`config.mk`:
```
export PLATFORM = asap7
export DESIGN_NAME = coax_rx_ctrl
export DESIGN_NICKNAME = d
export VERILOG_FILES = /design/src/rtl/coax_pkg.sv /design/src/rtl/coax_fifo.sv /design/src/rtl/coax_rx_ctrl.sv
export SDC_FILE = /design/constraint.sdc
export NUM_CORES = 1
export LEC_CHECK = 0
export ABC_AREA = 1
export BUFFER_PORTS_ARGS = -buffer_cell BUFx3_ASAP7_75t_R
export CAP_MARGIN = 20
export CORE_MARGIN = 3
export CORE_UTILIZATION = 63
export CORNER = WC
export DETAILED_ROUTE_END_ITERATION = 12
export PLACE_DENSITY_LB_ADDON = 0.25
export SYNTH_ARGS = -nofsm -noshare
export SYNTH_HDL_FRONTEND = slang
export SYNTH_SLANG_ARGS = --single-unit
```
`constraint.sdc`:
```
# times in ps, capacitances in fF
create_clock -name clk -period 660 [get_ports clk]
set_clock_uncertainty 20 [all_clocks]
set_input_delay 132 -clock clk [delete_from_list [all_inputs] [get_ports clk]]
set_output_delay 132 -clock clk [all_outputs]
set_load 0.5 [all_outputs]
```
`src/rtl/coax_pkg.sv`:
```
// rtl/coax_pkg.sv - shared types and field layout for the coax receive controller
// Contents: controller state enum, FIFO entry layout {eof, err, data[9:0]},
// word-count width and an entry-packing helper.
package coax_pkg;

  localparam int DATA_W  = 10;
  localparam int ENTRY_W = 12;
  localparam int EOF_BIT = 11;
  localparam int ERR_BIT = 10;
  localparam int CNT_W   = 10;

  localparam logic [CNT_W-1:0] CNT_MAX = '1;

  typedef enum logic [1:0] {
    ST_IDLE       = 2'd0,
    ST_RECEIVE    = 2'd1,
    ST_DISCARD    = 2'd2,
    ST_ERROR_HOLD = 2'd3
  } state_e;

  function automatic logic [ENTRY_W-1:0] make_entry(input logic eof, input logic err,
                                                    input logic [DATA_W-1:0] data);
    logic [ENTRY_W-1:0] e;
    e = '0;
    e[EOF_BIT] = eof;
    e[ERR_BIT] = err;
    e[DATA_W-1:0] = data;
    return e;
  endfunction

endpackage

```
`src/rtl/coax_fifo.sv`:
```
// rtl/coax_fifo.sv - show-ahead synchronous FIFO for received coax entries
// Ports: clk, rst_n (async active-low), push/push_data (dropped when full),
// pop (ignored when empty), head (current head entry), full, empty.
module coax_fifo #(
  parameter int DEPTH = 64,
  parameter int WIDTH = 12
) (
  input  logic             clk,
  input  logic             rst_n,
  input  logic             push,
  input  logic [WIDTH-1:0] push_data,
  input  logic             pop,
  output logic [WIDTH-1:0] head,
  output logic             full,
  output logic             empty
);

  localparam int AW = $clog2(DEPTH);

  logic [WIDTH-1:0] mem [DEPTH];
  logic [AW-1:0]    wr_ptr;
  logic [AW-1:0]    rd_ptr;
  // One extra bit so that full and empty are distinguishable.
  logic [AW:0]      occ;
  logic             do_push;
  logic             do_pop;

  assign full    = (occ == (AW+1)'(DEPTH));
  assign empty   = (occ == '0);
  assign do_push = push && !full;
  assign do_pop  = pop && !empty;
  assign head    = mem[rd_ptr];

  always_ff @(posedge clk or negedge rst_n) begin
    if (!rst_n) begin
      wr_ptr <= '0;
      rd_ptr <= '0;
      occ    <= '0;
    end else begin
      if (do_push) wr_ptr <= wr_ptr + 1'b1;
      if (do_pop)  rd_ptr <= rd_ptr + 1'b1;
      case ({do_push, do_pop})
        2'b10:   occ <= occ + 1'b1;
        2'b01:   occ <= occ - 1'b1;
        default: occ <= occ;
      endcase
    end
  end

  always_ff @(posedge clk) begin
    if (do_push) mem[wr_ptr] <= push_data;
  end

endmodule

```
`src/rtl/coax_rx_ctrl.sv`:
```
// rtl/coax_rx_ctrl.sv - coax receive controller: frames words into a FIFO with EOF/error markers
// Ports: clk, reset (async active-low), rx_data/rx_data_strobe/rx_active/rx_error
// from the receiver, rx_reset to the receiver, rd_data/rd_valid/rd_en FIFO read
// side, overflow (sticky) with overflow_clear.
// Optional: COAX_RX_CTRL_TIMEOUT_EN enables the idle-in-frame timeout.
module coax_rx_ctrl
  import coax_pkg::*;
#(
  parameter int DEPTH           = 64,
  parameter int RECOVERY_CLOCKS = 32,
  parameter int TIMEOUT_CLOCKS  = 1024
) (
  input  logic               clk,
  input  logic               reset,
  input  logic [DATA_W-1:0]  rx_data,
  input  logic               rx_data_strobe,
  input  logic               rx_active,
  input  logic               rx_error,
  output logic               rx_reset,
  output logic [ENTRY_W-1:0] rd_data,
  output logic               rd_valid,
  input  logic               rd_en,
  output logic               overflow,
  input  logic               overflow_clear
);

  state_e             state;
  state_e             state_nxt;
  logic [CNT_W-1:0]   word_cnt;
  logic [15:0]        hold_cnt;
  logic               push;
  logic [ENTRY_W-1:0] push_entry;
  logic               cnt_inc;
  logic               cnt_clr;
  logic               fifo_full;
  logic               fifo_empty;
  logic               tmo_hit;
  logic               err_evt;
  logic               push_lost;

`ifdef COAX_RX_CTRL_TIMEOUT_EN
  localparam int TW = $clog2(TIMEOUT_CLOCKS + 1);
  logic [TW-1:0] tmo_cnt;

  always_ff @(posedge clk or negedge reset) begin
    if (!reset) begin
      tmo_cnt <= '0;
    end else if (state != ST_RECEIVE || rx_data_strobe) begin
      tmo_cnt <= '0;
    end else begin
      tmo_cnt <= tmo_cnt + 1'b1;
    end
  end

  // Fires on the TIMEOUT_CLOCKS-th consecutive strobe-free cycle in a frame.
  assign tmo_hit = (state == ST_RECEIVE) && !rx_data_strobe &&
                   (tmo_cnt == TW'(TIMEOUT_CLOCKS - 1));
`else
  assign tmo_hit = 1'b0;
`endif

  assign err_evt = rx_error || tmo_hit;
  // Fullness is judged on start-of-cycle occupancy; a same-cycle pop never makes room.
  assign push_lost = push && fifo_full;

  always_comb begin
    state_nxt  = state;
    push       = 1'b0;
    push_entry = '0;
    cnt_inc    = 1'b0;
    cnt_clr    = 1'b0;
    case (state)
      ST_IDLE: begin
        if (rx_active) begin
          state_nxt = ST_RECEIVE;
          cnt_clr   = 1'b1;
        end
      end
      ST_RECEIVE: begin
        // Error outranks end-of-frame, which outranks a data word.
        if (err_evt) begin
          push       = 1'b1;
          push_entry = make_entry(1'b1, 1'b1, word_cnt);
          state_nxt  = ST_ERROR_HOLD;
        end else if (!rx_active) begin
          push       = 1'b1;
          push_entry = make_entry(1'b1, 1'b0, word_cnt);
          state_nxt  = ST_IDLE;
        end else if (rx_data_strobe) begin
          push       = 1'b1;
          push_entry = make_entry(1'b0, 1'b0, rx_data);
          cnt_inc    = 1'b1;
        end
        if (push && fifo_full) state_nxt = ST_DISCARD;
      end
      ST_DISCARD: begin
        if (rx_error)       state_nxt = ST_ERROR_HOLD;
        else if (!rx_active) state_nxt = ST_IDLE;
      end
      ST_ERROR_HOLD: begin
        if (hold_cnt == 16'(RECOVERY_CLOCKS - 1)) state_nxt = ST_IDLE;
      end
      default: state_nxt = ST_IDLE;
    endcase
  end

  always_ff @(posedge clk or negedge reset) begin
    if (!reset) begin
      state    <= ST_IDLE;
      word_cnt <= '0;
      hold_cnt <= '0;
      overflow <= 1'b0;
    end else begin
      state <= state_nxt;

      if (cnt_clr)                           word_cnt <= '0;
      else if (cnt_inc && word_cnt != CNT_MAX) word_cnt <= word_cnt + 1'b1;

      // Counts cycles already spent in ERROR_HOLD; zero on entry.
      if (state == ST_ERROR_HOLD && state_nxt == ST_ERROR_HOLD) hold_cnt <= hold_cnt + 1'b1;
      else                                                       hold_cnt <= '0;

      if (push_lost)           overflow <= 1'b1;
      else if (overflow_clear) overflow <= 1'b0;
    end
  end

  // Receiver is held in reset while this block is in reset or recovering.
  assign rx_reset = !reset || (state == ST_ERROR_HOLD);
  assign rd_valid = !fifo_empty;

  coax_fifo #(
    .DEPTH (DEPTH),
    .WIDTH (ENTRY_W)
  ) u_fifo (
    .clk       (clk),
    .rst_n     (reset),
    .push      (push),
    .push_data (push_entry),
    .pop       (rd_en),
    .head      (rd_data),
    .full      (fifo_full),
    .empty     (fifo_empty)
  );

endmodule

```
==> impl_metrics.csv, run 1 <==
group,metric,value,unit
route,finalWirelength,13300,um
cells_and_area,final_cell_mix,"DFFHQNx1, AO21x1, OA21x2",
die,io_pins,32,
timing,fin_crit_sh,125,%
critical_path,cp.required,508,ps
placement,io_buffers,31,
status,status,"finished, violations left",
clocking,ctsHtreeMaxLevel,2,
route,drt-initial-drc-count,1030,
die,start_util,64.2,%
grt,first_global_vias,33674,
pwr,power_leakage,7.53,uW
pwr,intPower,3420,uW
critical_path,worstSetupEndpointType,"output pin",
status,failed_checks,"negative setup slack",
critical_path,crit_type,"flip-flop to output pin",
yosys,yosysWarnings,1,
route,vias,39091,
route,drc,0,
die,die_h,36.2,um
cells_and_area,final_common_cell,"DFFHQNx1",
timing,slew_viol_final,0,
critical_path,path_buf_inv,7,
route,drt-m2-wl,4740,um
yosys,synth.cell_area,574,sq um
yosys,syn_inst,4437,
grt,grt_first_pass_wirelength,19400,um
yosys,ys_types,45,
pwr,swShare,35.5,%
clocking,cts_buffers,45,
critical_path,worstPathCellList,"BUFx6f, INVx6, NOR2x2, BUFx6f, BUFx12f, BUFx12f, BUFx6f, AO221x1, OAI21x1, AOI21x1, OAI21x1, NAND2x1, BUFx3",
die,core.rowCount,110,
pwr,pwr-share-seq,36.1,%
route,dr_wl_m4,1830,um
min_path,hold_class,"primary input to flip-flop",
yosys,ys_async_sr_fraction,5.88,%
timing,relSlewSlack,21.6,%
yosys,ys.flop_type,"DFFHQNx1",
clocking,insertion_delay,146,ps
timing,fin_crit,824,ps
route,wl_per_cell,2.79,um
route,ant_nets,0,
placement,place_ws,-21.8,ps
critical_path,path_common_cell,"BUFx6f",
placement,gp_congestion,0.610,
timing,hold_violations,0,
placement,dp_hpwl,8670,um
pwr,combPwrFrac,47.3,%
critical_path,crit_cells,13,
timing,worst_pin_slew,251,ps
critical_path,rr_startpoint,"u_fifo.occ[3]",
critical_path,critPathSlowestCell,"DFFASRHQNx1",
clocking,cts.sinks,816,
cells_and_area,antenna_cells,0,
grt,overflow,0,
clocking,cts_root_buf,"BUFx8",
clocking,clockBufferDepth,3,
critical_path,start_kind,"flip-flop",
yosys,syn_area_per_cell,0.129,sq um
critical_path,r2r_end,"u_fifo.mem[34][4]",
critical_path,cp_top_family,"buffers and inverters",
pwr,p_total,5300,uW
route,vias_per_cell,8.22,
route,routed-wl-m3,6380,um
cells_and_area,num-nets-final,4461,
timing,setup_ws,-164,ps
critical_path,crit_path_start,"u_fifo.rd_ptr[0]",
critical_path,cp-endpoint,"rd_data[11]",
pwr,ir_drop,3460,uV
job,drv_cap,0,
placement,dp_cells,4628,
critical_path,ff2ff_setup_slack,26,ps
grt,grt_max_degree,52,
grt,grt.total_usage,11.6,%
critical_path,worst-path-max-fanout,8,
die,die_x,36.2,um
die,die-area,0.00131,sq mm
cells_and_area,syn2layout_area_growth,5.15,%
route,drt-pass1-iter-count,4,
die,core_area,895,sq um
critical_path,r2r_cells,9,
critical_path,cp.arrival,672,ps
timing,clock.fmax,1.21,GHz
pwr,switchingPower,1880,uW
pwr,powerDensity,8780,mW/mm^2
clocking,cts_tree,"done",
critical_path,cp_slowest_stage_delay,103,ps
cells_and_area,finalNonFillerCells,4754,
yosys,yosysSeqAreaShare,42.2,%
cells_and_area,fillers,4504,
yosys,ys_seq_elements,816,
timing,rsz0062_at_grt,"yes",
pwr,p_clk_share,16.6,%
timing,setup_violations,12,
cells_and_area,drive_gt1_share,26.4,%
clocking,path_clk_slew,29,ps
-- tightest hold or removal path, stage by stage --
cell and delay, ps:
BUFx2 19, BUFx3 21, INVx1 8, AO21x1 28
-- worst min-delay path by stage --
stage	start	end	slack [ps]	cells after the start
2_1_floorplan	word_cnt[7]	word_cnt[7]	65	1
3_3_place_gp	word_cnt[7]	word_cnt[7]	69	1
3_5_place_dp	word_cnt[7]	word_cnt[7]	70	1
4_1_cts	overflow_clear	overflow	16	4
5_1_grt	overflow_clear	overflow	12	4
6_report	overflow_clear	overflow	23	4
-- repair_timing --
item	CTS	global route
hold buffers	5	0
pin swaps	37	35
setup endpoints to repair	12	30
cloned	6	2
setup buffers	15	16
endpoints found under the hold margin	22	0
gates resized for setup	69	12
-- power by group through the flow --
stage	logic [uW]	clock network, uW	registers, uW
2_1_floorplan	1920	0	1930
3_3_place_gp	2330	0	1960
3_5_place_dp	2340	0	1960
4_1_cts	2450	876	1920
5_1_grt	2590	909	1930
6_report	2510	881	1920
-- synth_stat cells (6+ instances only) --
master	number	area, sq um
DFFHQNx1	768	224
AO21x1	692	60.5
OA21x2	590	60.2
NAND2x1	565	49.4
INVx1	396	17.3
NOR2x1	383	33.5
BUFx2	209	15.2
AOI21x1	138	16.1
OAI21x1	110	12.8
BUFx3	76	6.65
NAND2x2	70	10.2
AO21x2	63	6.43
BUFx6f	62	9.04
DFFASRHQNx1	48	18.2
AND3x1	43	3.76
AOI22x1	42	6.12
AO221x1	25	3.65
AOI221x1	21	4.29
OR3x1	20	1.75
OA211x2	15	1.75
XOR2x2	15	2.41
AND2x2	10	0.875
AND4x1	7	0.714
BUFx4f	7	0.816
OA22x2	6	0.875
-- metrics by stage --
| step | utilization [%] | hold slack, ps | instance area [sq um] | TNS (ps) |
|---|---|---|---|---|
| 6_report | 67.5 | 23.0 | 604 | -1840 |
| 5_1_grt | 67.5 | 11.9 | 604 | -2048 |
| 4_1_cts | 67.2 | 15.5 | 602 | -1705 |
| 3_5_place_dp | 64.3 | 70.2 | 575 | -48.0 |
| 3_3_place_gp | 64.3 | 69.2 | 575 | -38.5 |
| 2_1_floorplan | - | 65.3 | 576 | 0 |
-- layer usage --
metal,GRT usage [%],vias to the layer above,share of wire (%)
M2,28.3,21672,36
M5,1.86,10,2.1
M7,0,-,0.098
M3,23.5,2706,48
M6,0,8,0.060
M4,2.63,187,14
M1,-,14508,-
-- area by class of cell --
cell class	instances	area, sq um	share of cell area [%]
multi-input combinational	2852	281	46.5
sequential	816	242	40.1
timing repair buffer	277	32.7	5.41
clock buffer	72	18.8	3.12
inverter	403	18.2	3.01
tap	276	8.05	1.33
tie	48	2.10	0.348
clock inverter	10	1.12	0.186
-- registers in the layout (all words and copies together), names as in the netlist --
signal / count
hold_cnt: 16
overflow: 1
state: 2
u_fifo.mem: 768
u_fifo.occ: 7
u_fifo.rd_ptr: 6
u_fifo.wr_ptr: 6
word_cnt: 10
-- logic make-up after synthesis --
kind of cell | share of synthesized area (%)
simple gates | 17.9
buf+inv | 9.05
flops | 42.2
xor+xnor | 0.503
compound gates | 30.3
fa+ha+maj | 0.0355
other cells | 0.00761
Note: power is estimated with default switching activity, not from simulation.
==> run 2: changes to the inputs <==
--- a/config.mk
+++ b/config.mk
@@ -15,4 +15,6 @@
 export PLACE_DENSITY_LB_ADDON = 0.25
 export SYNTH_ARGS = -nofsm -noshare
 export SYNTH_HDL_FRONTEND = slang
+export SYNTH_HIERARCHICAL = 1
+export SYNTH_MINIMUM_KEEP_SIZE = 0
 export SYNTH_SLANG_ARGS = --single-unit
==> impl_metrics.csv, run 2 <==
group,metric,value,unit
status,status,"finished, violations left",
status,failed_checks,"negative setup slack",
yosys,synth.cell_area,578,sq um
clocking,cts.sinks,816,
cells_and_area,finalNonFillerCells,4876,
cells_and_area,syn2layout_area_growth,5.68,%
die,io_pins,32,
route,drc,0,
route,drt-initial-drc-count,1045,
route,vias,39371,
clocking,path_clk_slew,25,ps
route,drt-m2-wl,4770,um
cells_and_area,largest_register_ffs,768,
timing,setup_ws,-159,ps
pwr,ir_drop,5150,uV
cells_and_area,regArea,242,sq um
cells_and_area,largestRegisters,"u_fifo/mem: 768 flops, hold_cnt: 16 flops, word_cnt: 10 flops",
yosys,syn_inst,4557,
die,start_util,63.7,%
critical_path,crit_path_start,"u_fifo/rd_ptr[0]",
critical_path,rr_startpoint,"state[1]",
timing,worst_pin_slew,272,ps
clocking,insertion_delay,146,ps
die,die_h,36.3,um
yosys,synth_most_common_cell,"DFFHQNx1",
cells_and_area,finalInstanceArea,610,sq um
yosys,ys_async_sr_fraction,5.88,%
cells_and_area,multi_input_area,280,sq um
job,drv_cap,0,
route,vias_per_cell,8.07,
yosys,synth_top_cell_by_area,"DFFHQNx1",
cells_and_area,top_register,"u_fifo/mem",
clocking,clockBufferDepth,3,
timing,hold_violations,0,
critical_path,cp.required,508,ps
yosys,yosysSeqAreaShare,41.9,%
cells_and_area,num-nets-final,4581,
grt,overflow,0,
critical_path,r2r_cells,12,
yosys,synth_top_area_share,38.8,%
clocking,ctsHtreeMaxLevel,2,
cells_and_area,fillers,4707,
grt,grt_first_pass_wirelength,19700,um
cells_and_area,final_cell_mix,"DFFHQNx1, AO21x1, NOR2x1",
critical_path,worstSetupEndpointType,"output pin",
pwr,p_total,5020,uW
die,die-area,0.00132,sq mm
placement,gp_congestion,0.606,
timing,slew_viol_final,0,
grt,grt.total_usage,11.7,%
yosys,synth_area_leaders,"DFFHQNx1, AO21x1, OA21x2",
grt,first_global_vias,34174,
critical_path,crit_type,"flip-flop to output pin",
die,die_x,36.3,um
yosys,syn_area_per_cell,0.127,sq um
critical_path,worst-path-max-fanout,7,
pwr,power_leakage,7.70,uW
route,routed-wl-m3,6570,um
critical_path,cp.arrival,667,ps
route,ant_nets,0,
placement,postPlaceCellArea,584,sq um
clocking,cts_tree,"done",
cells_and_area,antenna_cells,0,
yosys,ys_seq_elements,816,
yosys,ys.flop_type,"DFFHQNx1",
route,drt-pass1-iter-count,5,
placement,dp_hpwl,8820,um
placement,io_buffers,31,
cells_and_area,drive_gt1_share,24.6,%
clocking,cts_root_buf,"BUFx8",
pwr,powerDensity,8220,mW/mm^2
route,wl_per_cell,2.74,um
die,core.rowCount,111,
route,finalWirelength,13300,um
timing,fin_crit,819,ps
critical_path,start_kind,"flip-flop",
placement,dp_cells,4745,
timing,fin_crit_sh,124,%
yosys,yosysWarnings,33,
timing,relSlewSlack,14.9,%
timing,clock.fmax,1.22,GHz
cells_and_area,final_common_cell,"DFFHQNx1",
yosys,yosys-top-cells-count,"DFFHQNx1, AO21x1, NOR2x1",
route,dr_wl_m4,1810,um
yosys,ys_types,45,
die,core_area,906,sq um
timing,setup_violations,12,
grt,grt_max_degree,51,
clocking,cts_buffers,45,
timing,rsz0062_at_grt,"yes",
route,top_layer,"M6",
placement,place_ws,-9.19,ps
min_path,hold_class,"primary input to asynchronous set/reset pin",
[run 2: routing by layer]
layer	up-vias	track usage [%]
M1	14797	-
M2	21791	28.1
M3	2610	24.5
M4	171	2.71
M5	2	1.26
M6	0	0
M7	-	0.0126
[run 2: cell type report]
| class | count | area share, % |
|---|---|---|
| Clock buffer | 72 | 2.95 |
| Clock inverter | 10 | 0.134 |
| Inverter | 505 | 3.72 |
| Multi-Input combinational cell | 2836 | 45.8 |
| Sequential cell | 816 | 39.7 |
| Tap cell | 278 | 1.33 |
| Tie cell | 48 | 0.344 |
| Timing Repair Buffer | 311 | 6.01 |
[run 2: what timing repair did]
action,4_1_cts,5_1_grt
endpoints found under the hold margin,29,0
hold buffers,2,0
setup endpoints to repair,12,74
pin swaps,31,34
cloned,6,4
gates resized for setup,47,28
setup buffers,11,30
[run 2: metrics by stage]
step                setup TNS [ps]  hold WS (ps)  utilization [%]
floorplan                        0          67.2                -
global placement             -52.8          73.8             64.4
detailed placement           -85.1          75.5             64.4
CTS                          -1776          1.87             66.9
global route                 -1958          5.58             67.4
finish                       -1769          7.23             67.4
[run 2: cell families after synthesis]
logic type | count (synthesis) | share of synthesized area (%)
compound gates | 1688 | 30.0
xor+xnor | 22 | 0.616
fa+ha+maj | 1 | 0.0353
buf+inv | 905 | 9.70
flops | 816 | 41.9
other cells | 2 | 0.0151
simple gates | 1123 | 17.7
[run 2: power breakdown]
part / leakage, uW / switching (uW) / total [uW] / internal (uW)
clock network: 0.395 / 401 / 850 / 449
registers: 2.33 / 164 / 1810 / 1640
logic: 4.98 / 1240 / 2360 / 1120
[run 2: path summary, 6_finish.rpt]
check	endpoint	slack, ps
worst max register to register	u_fifo/mem[49][4]	17
worst max-delay path	rd_data[9]	-159
min in group clk	overflow	21
worst min-delay path	u_fifo/occ[6]	7
worst min register to register	u_fifo/mem[28][1]	76
max in group asynchronous	word_cnt[7]	449
[run 2: critical path, cell delays in order (launching register included)]
cell	delay (ps)
DFFASRHQNx1	102
BUFx6f	44
NOR2x2	28
BUFx6f	40
BUFx12f	32
NAND2x1	13
OA211x2	54
AOI21x1	23
OAI21x1	33
AOI21x1	45
OAI21x1	30
NAND2x1	38
BUFx3	33
==> run 3: changes to the inputs <==
--- a/config.mk
+++ b/config.mk
@@ -13,8 +13,10 @@
 export CORNER = WC
 export DETAILED_ROUTE_END_ITERATION = 12
 export PLACE_DENSITY_LB_ADDON = 0.25
+export REMOVE_ABC_BUFFERS = 1
 export SYNTH_ARGS = -nofsm -noshare
 export SYNTH_HDL_FRONTEND = slang
 export SYNTH_HIERARCHICAL = 1
 export SYNTH_MINIMUM_KEEP_SIZE = 0
 export SYNTH_SLANG_ARGS = --single-unit
+export TNS_END_PERCENT = 50
==> impl_metrics.csv, run 3 (synthesized netlist as in run 2, its figures left out) <==
group,metric,value,unit
clocking,cts_tree,"done",
clocking,cts.sinks,816,
die,core.rowCount,111,
pwr,pwr-share-seq,35.3,%
clocking,clockBufferDepth,3,
clocking,cts_buffers,45,
pwr,ir_drop,4320,uV
route,routed-wl-m3,6690,um
critical_path,cp.required,508,ps
cells_and_area,top_register,"u_fifo/mem",
placement,dp_hpwl,8800,um
cells_and_area,fin_util,67.8,%
pwr,p_total,5120,uW
pwr,power_leakage,7.73,uW
grt,first_global_vias,34393,
route,ant_nets,0,
timing,hold_violations,0,
route,drt-pass1-iter-count,5,
placement,postPlaceCellArea,581,sq um
pwr,swShare,36.2,%
min_path,hold_class,"primary input to flip-flop",
pwr,switchingPower,1850,uW
timing,fin_crit_sh,125,%
critical_path,worst-path-max-fanout,29,
clocking,ctsHtreeMaxLevel,2,
clocking,insertion_delay,146,ps
critical_path,worstSetupEndpointType,"output pin",
cells_and_area,fillers,4546,
grt,grt_first_pass_wirelength,20000,um
critical_path,crit_type,"flip-flop to output pin",
status,failed_checks,"negative setup slack",
status,status,"finished, violations left",
route,drt-initial-drc-count,948,
route,finalWirelength,14000,um
grt,grt_max_degree,51,
timing,setup_ws,-166,ps
placement,io_buffers,31,
route,drt-m2-wl,4870,um
timing,timing.hold.ws,25.5,ps
critical_path,start_kind,"flip-flop",
timing,clock.fmax,1.21,GHz
job,drv_cap,0,
pwr,combPwrFrac,47.4,%
cells_and_area,largest_register_ffs,768,
placement,gp_congestion,0.602,
grt,grt.total_usage,12.0,%
timing,worst_pin_slew,260,ps
cells_and_area,final_cell_mix,"DFFHQNx1, AO21x1, NOR2x1",
clocking,path_clk_slew,26,ps
cells_and_area,syn2layout_area_growth,6.34,%
die,core_area,906,sq um
route,dr_wl_m4,2190,um
route,drc,0,
die,io_pins,32,
pwr,powerDensity,8330,mW/mm^2
clocking,cts_root_buf,"BUFx8",
critical_path,cp.arrival,674,ps
cells_and_area,final_common_cell,"DFFHQNx1",
timing,rsz0062_at_grt,"yes",
grt,overflow,0,
timing,setup_violations,12,
timing,relSlewSlack,18.8,%
timing,setup_tns,-1883,ps
route,vias,40266,
cells_and_area,drive_gt1_share,24.7,%
cells_and_area,largestRegisters,"u_fifo/mem: 768 flops, hold_cnt: 16 flops, word_cnt: 10 flops",
cells_and_area,finalInstanceArea,614,sq um
pwr,intPower,3260,uW
pwr,p_clk_share,17.2,%
route,vias_per_cell,8.24,
route,wl_per_cell,2.86,um
die,start_util,63.7,%
cells_and_area,num-nets-final,4589,
timing,slew_viol_final,0,
timing,fin_crit,826,ps
die,die_h,36.3,um
die,die_x,36.3,um
die,die-area,0.00132,sq mm
cells_and_area,antenna_cells,0,
[run 3: timing repair]
action	in CTS	in global routing
setup buffers	23	21
resized for setup	85	43
pin swaps	39	52
hold buffers	3	0
cloned	6	19
endpoints found under the setup margin	197	291
endpoints found under the hold margin	25	0
[run 3: final cells by class]
class                   instances  area (sq um)  share of cell area [%]
repair buffers                304          37.1                    6.03
multi-input cells            2851           282                    46.0
inverters                     505          22.8                    3.70
clock buffers                  70          18.7                    3.04
flip-flops and latches        816           242                    39.4
well taps                     278          8.11                    1.32
tie cells                      48          2.10                   0.342
clock inverters                13          1.12                   0.183
[run 3: layer usage]
layer / share of wire [%] / vias up / global-route usage [%]
M1: - / 14830 / -
M6: 0.043 / 0 / 0
M4: 16 / 182 / 3.15
M5: 1.8 / 4 / 1.43
M2: 35 / 22204 / 29.1
M7: 0 / - / 0
M3: 48 / 3046 / 24.3
[run 3: path summary, 6_finish.rpt]
check	from	to	slack (ps)	depth (start not counted)
max	u_fifo/rd_ptr[0]	rd_data[4]	-166	10
min	overflow_clear	overflow	26	4
max reg2reg	u_fifo/wr_ptr[1]	u_fifo/mem[50][2]	11	7
min reg2reg	word_cnt[2]	word_cnt[2]	74	1
max in group asynchronous	reset	u_fifo/wr_ptr[4]	515	3
min in group asynchronous	reset	hold_cnt[11]	46	3
[run 3: critical path, stage by stage (launching register included)]
cell,delay [ps]
DFFASRHQNx1,108
BUFx6f,42
BUFx12f,32
BUFx12f,35
BUFx12f,40
AO21x1,33
AO21x1,37
AOI221x1,56
OAI21x1,35
OAI22x1,44
BUFx3,40
[run 3: power by group through the flow]
stage | clock network, uW | logic [uW] | registers, uW
after floorplan | 0 | 1740 | 1910
after global placement | 0 | 2220 | 1850
after detailed placement | 0 | 2230 | 1850
after CTS | 877 | 2360 | 1810
after global routing | 911 | 2500 | 1820
final | 881 | 2430 | 1810
[run 3: through the flow]
| stage | std cells | worst slack (ps) |
|---|---|---|
| global placement | 4730 | -56.6 |
| global route | 4885 | -179 |
| finish | 4885 | -166 |
| CTS | 4845 | -158 |
| floorplan | 4203 | -2641 |
| detailed placement | 4730 | -56.7 |
